$ cat config.mk
export PLATFORM = ihp-sg13g2
export DESIGN_NAME = muldiv_unit_flat
export DESIGN_NICKNAME = d
export VERILOG_FILES = /design/src/rtl/muldiv_unit_pkg.sv /design/src/rtl/muldiv_unit_if.sv /design/src/rtl/muldiv_unit.sv /design/src/flat_wrapper.sv
export SDC_FILE = /design/constraint.sdc
export NUM_CORES = 1
export LEC_CHECK = 0
export BUFFER_PORTS_ARGS = -buffer_cell sg13g2_buf_2
export CAP_MARGIN = 40
export CORE_MARGIN = 24
export CORE_UTILIZATION = 35
export DETAILED_ROUTE_END_ITERATION = 8
export SKIP_LAST_GASP = 1
export SLEW_MARGIN = 20
export SYNTH_ARGS = -nofsm -noshare
export SYNTH_HDL_FRONTEND = slang
export SYNTH_SLANG_ARGS = --single-unit
$ cat constraint.sdc
create_clock -name CLK -period 4 [get_ports CLK]
set_clock_uncertainty 0.2 [all_clocks]
set_input_delay 0 -clock CLK [delete_from_list [all_inputs] [get_ports CLK]]
set_output_delay 0 -clock CLK [all_outputs]
set_load 0.03 [all_outputs]
$ cat src/rtl/muldiv_unit_pkg.sv
// Shared encodings and default sizes for the iterative mul/div unit.
// The register file reuses DEF_WIDTH and DEF_IDX_W.
package muldiv_unit_pkg;

    localparam int DEF_WIDTH = 32;
    localparam int DEF_IDX_W = 4;

    typedef enum logic [1:0] {
        OP_MUL   = 2'd0,
        OP_MULHU = 2'd1,
        OP_DIVU  = 2'd2,
        OP_REMU  = 2'd3
    } op_e;

    typedef enum logic [1:0] {
        IDLE = 2'd0,
        RUN  = 2'd1,
        WB   = 2'd2
    } state_e;

    function automatic logic op_is_div(input op_e op);
        return op[1];
    endfunction

endpackage

$ cat src/rtl/muldiv_unit_if.sv
// Issue-side request and register-file write-back bundle for muldiv_unit.
interface muldiv_unit_if #(
    parameter int WIDTH = muldiv_unit_pkg::DEF_WIDTH,
    parameter int IDX_W = muldiv_unit_pkg::DEF_IDX_W
);

    logic             start;
    logic [1:0]       op;
    logic [WIDTH-1:0] opa;
    logic [WIDTH-1:0] opb;
    logic [IDX_W-1:0] dest;

    logic             busy;
    logic             done;
    logic             RegW;
    logic [IDX_W-1:0] DR;
    logic [WIDTH-1:0] Reg_in;

    modport master (
        output start, op, opa, opb, dest,
        input  busy, done, RegW, DR, Reg_in
    );

    modport slave (
        input  start, op, opa, opb, dest,
        output busy, done, RegW, DR, Reg_in
    );

endinterface

$ cat src/rtl/muldiv_unit.sv
// Iterative unsigned multiply/divide: one bit per cycle, WIDTH iterations,
// then a single-cycle register-file write-back.
module muldiv_unit
    import muldiv_unit_pkg::*;
#(
    parameter int WIDTH = DEF_WIDTH,
    parameter int IDX_W = DEF_IDX_W
) (
    input logic          CLK,
    input logic          RESET,
    muldiv_unit_if.slave bus
);

    localparam int CNT_W = $clog2(WIDTH + 1);
    localparam logic [CNT_W-1:0] LAST = CNT_W'(WIDTH - 1);

    state_e             state;
    state_e             state_nxt;
    logic [CNT_W-1:0]   cnt;
    op_e                op_q;
    logic [IDX_W-1:0]   dest_q;
    logic [WIDTH-1:0]   b_q;
    logic [2*WIDTH-1:0] acc;
    logic [2*WIDTH-1:0] acc_nxt;
    logic [IDX_W-1:0]   dr_q;
    logic [WIDTH-1:0]   res_q;
    logic [WIDTH-1:0]   result;

    logic               accept;
    logic               last;
    logic [WIDTH-1:0]   hi;
    logic [WIDTH-1:0]   lo;
    logic [WIDTH:0]     mul_sum;
    logic [WIDTH:0]     rem_sh;
    logic [WIDTH+1:0]   rem_diff;
    logic               q_bit;
    logic               unused_diff;

    assign accept = (state == IDLE) && bus.start;
    assign last   = (state == RUN) && (cnt == LAST);
    assign hi     = acc[2*WIDTH-1:WIDTH];
    assign lo     = acc[WIDTH-1:0];

    always_ff @(posedge CLK or posedge RESET) begin
        if (RESET) begin
            state <= IDLE;
        end else begin
            state <= state_nxt;
        end
    end

    always_comb begin
        state_nxt = state;
        unique case (state)
            IDLE: if (bus.start) state_nxt = RUN;
            RUN:  if (cnt == LAST) state_nxt = WB;
            WB:   state_nxt = IDLE;
            default: state_nxt = IDLE;
        endcase
    end

    // Multiply: acc = {partial, multiplier}; add multiplicand, shift right.
    // Divide: acc = {remainder, dividend->quotient}; restoring step.
    always_comb begin
        mul_sum  = {1'b0, hi} + (lo[0] ? {1'b0, b_q} : '0);
        rem_sh   = {hi, lo[WIDTH-1]};
        rem_diff = {1'b0, rem_sh} - {2'b00, b_q};
        q_bit    = ~rem_diff[WIDTH+1];
        acc_nxt  = acc;
        if (op_is_div(op_q)) begin
            acc_nxt[2*WIDTH-1:WIDTH] = q_bit ? rem_diff[WIDTH-1:0]
                                             : rem_sh[WIDTH-1:0];
            acc_nxt[WIDTH-1:0] = {lo[WIDTH-2:0], q_bit};
        end else begin
            acc_nxt = {mul_sum, lo[WIDTH-1:1]};
        end
    end

    // Remainder after a successful subtract is below the divisor.
    assign unused_diff = rem_diff[WIDTH];

    always_comb begin
        result = acc_nxt[WIDTH-1:0];
        unique case (op_q)
            OP_MUL:   result = acc_nxt[WIDTH-1:0];
            OP_MULHU: result = acc_nxt[2*WIDTH-1:WIDTH];
            OP_DIVU:  result = acc_nxt[WIDTH-1:0];
            OP_REMU:  result = acc_nxt[2*WIDTH-1:WIDTH];
            default:  result = acc_nxt[WIDTH-1:0];
        endcase
    end

    always_ff @(posedge CLK or posedge RESET) begin
        if (RESET) begin
            cnt    <= '0;
            op_q   <= OP_MUL;
            dest_q <= '0;
            b_q    <= '0;
            acc    <= '0;
        end else if (accept) begin
            cnt    <= '0;
            op_q   <= op_e'(bus.op);
            dest_q <= bus.dest;
            b_q    <= bus.op[1] ? bus.opb : bus.opa;
            acc    <= {{WIDTH{1'b0}}, bus.op[1] ? bus.opa : bus.opb};
        end else if (state == RUN) begin
            cnt    <= cnt + CNT_W'(1);
            acc    <= acc_nxt;
        end
    end

    always_ff @(posedge CLK or posedge RESET) begin
        if (RESET) begin
            dr_q  <= '0;
            res_q <= '0;
        end else if (last) begin
            dr_q  <= dest_q;
            res_q <= result;
        end
    end

    assign bus.busy   = (state != IDLE);
    assign bus.RegW   = (state == WB);
    assign bus.done   = (state == WB);
    assign bus.DR     = dr_q;
    assign bus.Reg_in = res_q;

endmodule
$ cat src/flat_wrapper.sv
// flat-port wrapper written by rule: the top's interface ports become plain ports
module muldiv_unit_flat import muldiv_unit_pkg::*;
#(
    parameter int WIDTH = DEF_WIDTH,
    parameter int IDX_W = DEF_IDX_W
)
  (CLK, RESET, bus_start, bus_op, bus_opa, bus_opb, bus_dest, bus_busy, bus_done, bus_RegW, bus_DR, bus_Reg_in);
  muldiv_unit_if #(.WIDTH(WIDTH), .IDX_W(IDX_W)) bus_i ();
  input logic CLK;
  input logic RESET;
  input wire logic [$bits(bus_i.start)-1:0] bus_start;
  input wire logic [$bits(bus_i.op)-1:0] bus_op;
  input wire logic [$bits(bus_i.opa)-1:0] bus_opa;
  input wire logic [$bits(bus_i.opb)-1:0] bus_opb;
  input wire logic [$bits(bus_i.dest)-1:0] bus_dest;
  output wire logic [$bits(bus_i.busy)-1:0] bus_busy;
  output wire logic [$bits(bus_i.done)-1:0] bus_done;
  output wire logic [$bits(bus_i.RegW)-1:0] bus_RegW;
  output wire logic [$bits(bus_i.DR)-1:0] bus_DR;
  output wire logic [$bits(bus_i.Reg_in)-1:0] bus_Reg_in;
  assign bus_i.start = bus_start;
  assign bus_i.op = bus_op;
  assign bus_i.opa = bus_opa;
  assign bus_i.opb = bus_opb;
  assign bus_i.dest = bus_dest;
  assign bus_busy = bus_i.busy;
  assign bus_done = bus_i.done;
  assign bus_RegW = bus_i.RegW;
  assign bus_DR = bus_i.DR;
  assign bus_Reg_in = bus_i.Reg_in;
  muldiv_unit #(.WIDTH(WIDTH), .IDX_W(IDX_W)) u_core (.CLK(CLK), .RESET(RESET), .bus(bus_i));
endmodule
==> summary.txt, run 1 <==
Status
  • Status: complete, but fails checks
  • Failing checks: fanout limit

Power and ir drop
  • Peak supply drop: 14.0 mV
  • NetSw: 3.26 mW
  • Internal Power: around 5.6 mW
  • Sequential Power Share: 33.6%
  • Total Power Consumption: 8.86 mW
  • Power per cell area: 340 nW/µm²
  • Sw frac: a little under two fifths
  • Clock share of power: 19.8%
  • Leakage power total: 2360 nW
  • Comb power frac: 46.5%

Layout
  • Fraction of layout cells with a size suffix above 1: 9.38%
  • Post-route insts no fill: a little under 2000
  • Fillers: about 3800
  • Area grow syn2layout: 20.3%
  • Leading cell types in the layout, fill and taps excluded: o21ai_1, buf_1, nand2_1
  • Layout net count: a little under 2000
  • Leading cell type in the layout, fill and taps excluded: o21ai_1
  • Diodes inserted: 0

Worst hold path
  • Hold WC Path Type: primary input to flip-flop
  • HP Start: bus_op[1]

Global routing
  • Grt ovf: 0
  • GR Util All Layers: between 7 and 8%
  • Vias in the first global route: 12202
  • Initial antenna violation count: 0
  • Largest net degree at the start of global routing: 17
  • First-pass GRT wire length: 83400 µm

Timing
  • Max-fanout violation count: 1
  • Setup-failing EPs final: 0
  • Tightest Pin Transition: 0.462 ns
  • RSZ-0062 raised after global routing: no
  • Endpoints failing hold: 0
  • Final period util: 91.5%
  • Post-layout min period: 3.66 ns
  • Max_slew headroom: about four fifths
  • Final Slew Violations: 0
  • TNS Setup: 0 ns
  • Max Fclk: around 270 MHz

Floorplan
  • Area of the core: 61100 µm²
  • Die Y: roughly 300 µm
  • Num ports: approximately 110
  • Die Area: around 88000 µm²
  • FP Rows: 65
  • N_taps: 0
  • Effective utilization at floorplan: 35.4%
  • Die width: roughly 300 µm

Route
  • Initial DRC Count: 684
  • Vias/cell: ~6.4
  • Vias: 12314
  • Residual DRC: 0
  • Wirelength, routed: approximately 54000 µm
  • Per-cell routed wire length: 27.8 µm
  • Antenna viol nets, final: 0
  • DRT Pass-1 Iters: 5

Logic synthesis
  • Post-synthesis sequential element count: 146
  • Syn Nets: 1708
  • Library cells used by synthesis: 39
  • Compound-Gate Fraction of Synth Area: about 21%
  • Post-synthesis xor/xnor area fraction: 7.58%
  • Top FF cell, synth: dfrbpq_1
  • Mapped Cells: 1635
  • Combinational family with the most area after synthesis: simple AND/OR/NAND/NOR gates
  • Avg Cell Area, Syn: 13.2 µm²
  • Portion of netlist area occupied by mux cells: 6.30%
  • Register area share after synthesis: 33.0%
  • Mapped cell area: 21600 µm²
  • Simple-gate area share of the yosys netlist: 22.7%
  • Synth Warn #: 1

Clocking
  • CTS Sinks: 146
  • Clock insertion delay at the later pin of the skew report: 0.38 ns
  • Clock transition at path regs: 0.03 ns
  • Clock root buffer: buf_8
  • Clock buffer depth: 3
  • H-tree depth: 5
  • CTS tree: done
  • Num CTS Buffers: 49

Critical path
  • CP max FO: 7
  • Arr. time, crit path: 3.71 ns
  • Crit end category: flip-flop
  • Worst setup startpoint: u_core.acc[32]
  • Setup CP Type: flip-flop to flip-flop
  • Type of origin of the critical path: flip-flop
  • RR Startpoint: u_core.acc[32]
  • CP required: 4.05 ns

Placed design
  • Final Wtd Congestion: 0.534
  • Post-placement cell count: 1728
  • Buffers on Ports: 111
  • Post-DP HPWL: 40800 µm

Flow run
  • Maximum capacitance violations: 0
flip-flops by register name (all words and copies together), names as in the netlist:
signal,flops
u_core.op_q,2
u_core.dest_q,4
u_core.bus.DR,4
u_core.cnt,6
u_core.acc,64
u_core.b_q,32
u_core.state,2
u_core.bus.Reg_in,32
critical path, stage by stage (launching register included):
cell,delay [ns]
dfrbpq_1,0.26
a22oi_1,0.17
or3_1,0.20
and2_2,0.10
a221oi_1,0.32
a221oi_1,0.17
buf_2,0.14
a221oi_1,0.22
and4_1,0.26
nor4_1,0.07
a221oi_1,0.17
a22oi_1,0.15
o21ai_1,0.12
a221oi_1,0.20
o21ai_1,0.29
nor2_2,0.08
xnor2_1,0.13
mux4_1,0.21
a21oi_2,0.07
metal layers:
layer   wire, µm  GRT usage [%]
Metal4      2160          0.130
Metal3     24100           12.7
Metal2     27400           19.2
Metal5        19              0
power by group through the flow:
stage | combinational, mW | sequential (mW) | clock, mW
after floorplan | 3.44 | 2.73 | 0
after global placement | 3.83 | 2.97 | 0
after detailed placement | 3.90 | 2.99 | 0
after CTS | 4.07 | 2.98 | 1.76
after global routing | 4.54 | 3.03 | 1.84
final | 4.13 | 2.98 | 1.76
cells by family after synthesis:
kind of cell	count (synthesis)
xor gates and xnor gates	113
buffers and inverters	272
muxes	73
DFF	146
AOI/OAI and AO/OA	448
and+or+nand+nor	583
timing repair:
item,4_1_cts,5_1_grt
setup buffers,0,2
resized for setup,0,0
hold endpoints to repair,86,0
setup endpoints to repair,0,4
hold buffers,136,0
synthesized netlist by cell type, types with 14 or more instances:
| library cell | count | share of area [%] |
|---|---|---|
| a21o_1 | 21 | 1.2 |
| a21oi_1 | 140 | 5.9 |
| a221oi_1 | 36 | 2.4 |
| a22oi_1 | 47 | 2.4 |
| and2_1 | 29 | 1.2 |
| buf_1 | 149 | 5.0 |
| buf_2 | 21 | 0.88 |
| buf_4 | 15 | 1.0 |
| dfrbpq_1 | 146 | 33 |
| inv_1 | 77 | 1.9 |
| mux2_1 | 71 | 6.0 |
| nand2_1 | 167 | 5.6 |
| nand2b_1 | 45 | 1.9 |
| nand3_1 | 57 | 2.4 |
| nor2_1 | 138 | 4.6 |
| nor2b_1 | 53 | 2.2 |
| nor3_1 | 23 | 0.96 |
| nor4_1 | 14 | 0.70 |
| o21ai_1 | 200 | 8.4 |
| or2_1 | 18 | 0.75 |
| xnor2_1 | 82 | 5.5 |
| xor2_1 | 31 | 2.1 |
final timing paths:
kind / slack [ns] / to / depth (start not counted)
setup / recovery: 0.34 / u_core.bus.Reg_in[28] / 18
hold / removal: 0.02 / u_core.b_q[30] / 5
setup reg to reg: 0.34 / u_core.bus.Reg_in[28] / 18
hold reg to reg: 0.09 / u_core.bus.Reg_in[14] / 2
max in group asynchronous: 2.41 / u_core.bus.Reg_in[19] / 7
min in group asynchronous: 0.11 / u_core.bus.Reg_in[3] / 3
final cells by class:
type                       instances  area (µm²)  share of cell area, %
clock inverter                    14        76.2                  0.293
multi-input combinational       1217       12400                   47.5
timing repair buffer             424        4520                   17.4
sequential                       146        7150                   27.5
clock buffer                      49        1500                   5.77
inverter                          79         434                   1.66
per-stage QoR:
step / hold slack [ns] / setup slack (ns) / cell area [µm²] / utilization [%]
finish: 0.0225 / 0.339 / 26100 / 42.6
floorplan: -0.104 / 0.912 / 21600 / -
CTS: 0.00905 / 0.211 / 26000 / 42.6
global route: 0.0235 / 0.0472 / 26100 / 42.6
global placement: -0.0230 / 0.455 / 22200 / 36.4
detailed placement: -0.0166 / 0.212 / 22200 / 36.4
Power figures use the tool's default switching activity.
==> run 2: changes to the inputs <==
--- a/config.mk
+++ b/config.mk
@@ -10,6 +10,7 @@
 export CORE_MARGIN = 24
 export CORE_UTILIZATION = 35
 export DETAILED_ROUTE_END_ITERATION = 8
+export GPL_TIMING_DRIVEN = 0
 export SKIP_LAST_GASP = 1
 export SLEW_MARGIN = 20
 export SYNTH_ARGS = -nofsm -noshare
==> run 2 against run 1 <==
The run still ends with fanout limit unresolved; fmax down 6.7%; first-iteration DRC count up 86%; core utilization up 2.0 points; sequential power down 8.1%; combinational power up 23%; sequential cell count unchanged; wire length up 41%; global-route usage up 3.1 points; final cell count up 7.4%; largest cell class unchanged.
==> summary.txt, run 2 (synthesized netlist as in run 1, its figures left out) <==
Status
  • Status: complete, but fails checks
  • Failing checks: fanout limit

Timing
  • Max-fanout violation count: 1 (unchanged)
  • Max Fclk: 255 MHz (-6.7%)
  • Max_slew headroom: 80.8% (-0.74 points)
  • Tightest Pin Transition: 0.481 ns (+0.0186 ns)
  • Final Slew Violations: 0 (unchanged)
  • Setup-failing EPs final: 0 (unchanged)
  • Endpoints failing hold: 0 (unchanged)
  • WHS: 0.0443 ns (+0.0217 ns)
  • Post-layout min period: 3.92 ns (+0.263 ns)
  • Final period util: 98.1% (+6.6 points)

Critical path
  • Reg2Reg Depth: 19 (+1)
  • Arr. time, crit path: 3.96 ns (+0.25 ns)
  • Crit end category: flip-flop
  • CP required: 4.03 ns (-0.02 ns)
  • Setup CP Type: flip-flop to flip-flop
  • Worst setup startpoint: u_core.acc[0]
  • RR Startpoint: u_core.acc[0]
  • CP max FO: 8 (+1)
  • Type of origin of the critical path: flip-flop

Route
  • Residual DRC: 0 (unchanged)
  • Vias: 13988 (+14%)
  • DRT Pass-1 Iters: 5 (unchanged)
  • Vias/cell: 6.75 (+5.8%)
  • Per-cell routed wire length: 36.4 µm (+31%)
  • Wirelength, routed: 75500 µm (+41%)
  • Antenna viol nets, final: 0 (unchanged)
  • Initial DRC Count: 1275 (+86%)

Layout
  • Post-route insts no fill: 2071 (+7.4%)
  • Top register by number of flip-flops: u_core.acc
  • Layout net count: 2132 (+7.1%)
  • Fin util: 44.6% (+2.0 points)
  • Area grow syn2layout: 26.0%
  • Max reg flops: 64 (unchanged)
  • Diodes inserted: 0 (unchanged)
  • Leading cell types in the layout, fill and taps excluded: buf_1, o21ai_1, nand2_1
  • Leading cell type in the layout, fill and taps excluded: buf_1
  • Fraction of layout cells with a size suffix above 1: 11.4% (+2.1 points)

Global routing
  • Vias in the first global route: 13431 (+10%)
  • Largest net degree at the start of global routing: 17 (unchanged)
  • Initial antenna violation count: 0 (unchanged)
  • Grt ovf: 0 (unchanged)
  • GR Util All Layers: 10.9% (+3.1 points)
  • First-pass GRT wire length: 107000 µm (+29%)

Power and ir drop
  • Leakage power total: 2280 nW (-3.1%)
  • Power per cell area: 353 nW/µm² (+3.7%)
  • Total Power Consumption: 9.62 mW (+8.5%)
  • Peak supply drop: 7.82 mV (-44%)

Clocking
  • Clock root buffer: buf_8
  • Clock insertion delay at the later pin of the skew report: 0.37 ns (about the same)
  • Clock transition at path regs: 0.03 ns (about the same)
  • CTS Sinks: 146 (unchanged)
  • H-tree depth: 5 (unchanged)
  • Clock buffer depth: 3 (unchanged)
  • Num CTS Buffers: 49 (unchanged)
  • CTS tree: done

Floorplan
  • FP Rows: 65 (unchanged)
  • Num ports: 112 (unchanged)
  • Effective utilization at floorplan: 35.4% (unchanged)
  • Die width: 297 µm (unchanged)
  • Die Area: 88000 µm² (unchanged)
  • Area of the core: 61100 µm² (unchanged)
  • Die Y: 297 µm (unchanged)
  • N_taps: 0 (unchanged)

Worst hold path
  • HP Start: bus_op[1]
  • Hold WC Path Type: primary input to flip-flop
  • Worst Hold Depth: 5 (unchanged)

Placed design
  • Post-DP HPWL: 60000 µm (+47%)
  • Final Wtd Congestion: 0.554 (+3.7%)
  • Buffers on Ports: 110 (-0.90%)
  • Post-placement cell count: 1885 (+9.1%)

Flow run
  • Maximum capacitance violations: 0 (unchanged)
-- run 2: changes by cell type in the layout (fill, tap and decap cells not counted), moves of 8 or more --
cell           before  now
dlygate4sd3_1     136  115
buf_1             171  282
buf_2             117  143
buf_4               0   17
buf_8              33   41
-- run 2: final cells by class --
cell class | count | area, µm²
plain buffers | 193 | 1710
clock buffers | 49 | 1500
clock inverters | 14 | 76.2
fillers | 3770 | 33800
inverters | 79 | 434
multi-input cells | 1217 | 12400
flip-flops and latches | 146 | 7150
repair buffers | 373 | 4000
-- run 2: power breakdown --
| group | internal, mW | switching (mW) |
|---|---|---|
| Combinational | 2.07 | 3.03 |
| Clock | 1.20 | 0.580 |
| Sequential | 2.62 | 0.124 |
-- run 2: worst max-delay path, cell delays in order, from the launching register on --
cell and delay (ns):
dfrbpq_1 0.18, buf_4 0.11, buf_2 0.16, buf_4 0.15, buf_2 0.17, buf_1 0.19
buf_1 0.28, buf_2 0.21, buf_2 0.20, buf_1 0.20, buf_1 0.28, buf_1 0.22
buf_2 0.21, buf_1 0.17, buf_2 0.19, nand3_1 0.12, a21oi_1 0.12, nor4_1 0.08
nand3b_1 0.19, a22oi_1 0.14
-- run 2: final timing paths --
kind                                          to  slack [ns]
setup / recovery           u_core.bus.Reg_in[31]        0.08
hold / removal                    u_core.acc[19]        0.04
setup reg to reg           u_core.bus.Reg_in[31]        0.08
hold reg to reg            u_core.bus.Reg_in[14]        0.09
max in group asynchronous  u_core.bus.Reg_in[25]        2.44
min in group asynchronous   u_core.bus.Reg_in[2]        0.38
-- run 2: timing repair --
| action | in CTS | in global routing |
|---|---|---|
| resized for setup | 5 | 12 |
| pin swaps | 0 | 7 |
| endpoints found under the hold margin | 73 | 0 |
| setup endpoints to repair | 25 | 50 |
| hold buffers | 115 | 0 |
| setup buffers | 0 | 8 |
-- run 2: metrics by stage --
step | setup slack, ns | cell area [µm²] | TNS [ns]
6_report | 0.0759 | 27300 | 0
5_1_grt | -0.0134 | 27300 | -0.0138
4_1_cts | 0.0297 | 27100 | 0
3_5_place_dp | -0.224 | 23700 | -1.80
3_3_place_gp | -0.143 | 22600 | -10.67
2_1_floorplan | 0.912 | 21600 | 0
-- run 2: metal layers --
metal / wire [µm] / vias to the layer above / GRT usage, %
Metal1: - / 6503 / -
Metal2: 32900 / 6541 / 25.2
Metal3: 33400 / 901 / 17.5
Metal4: 8560 / 43 / 1.77
Metal5: 689 / - / 0.213
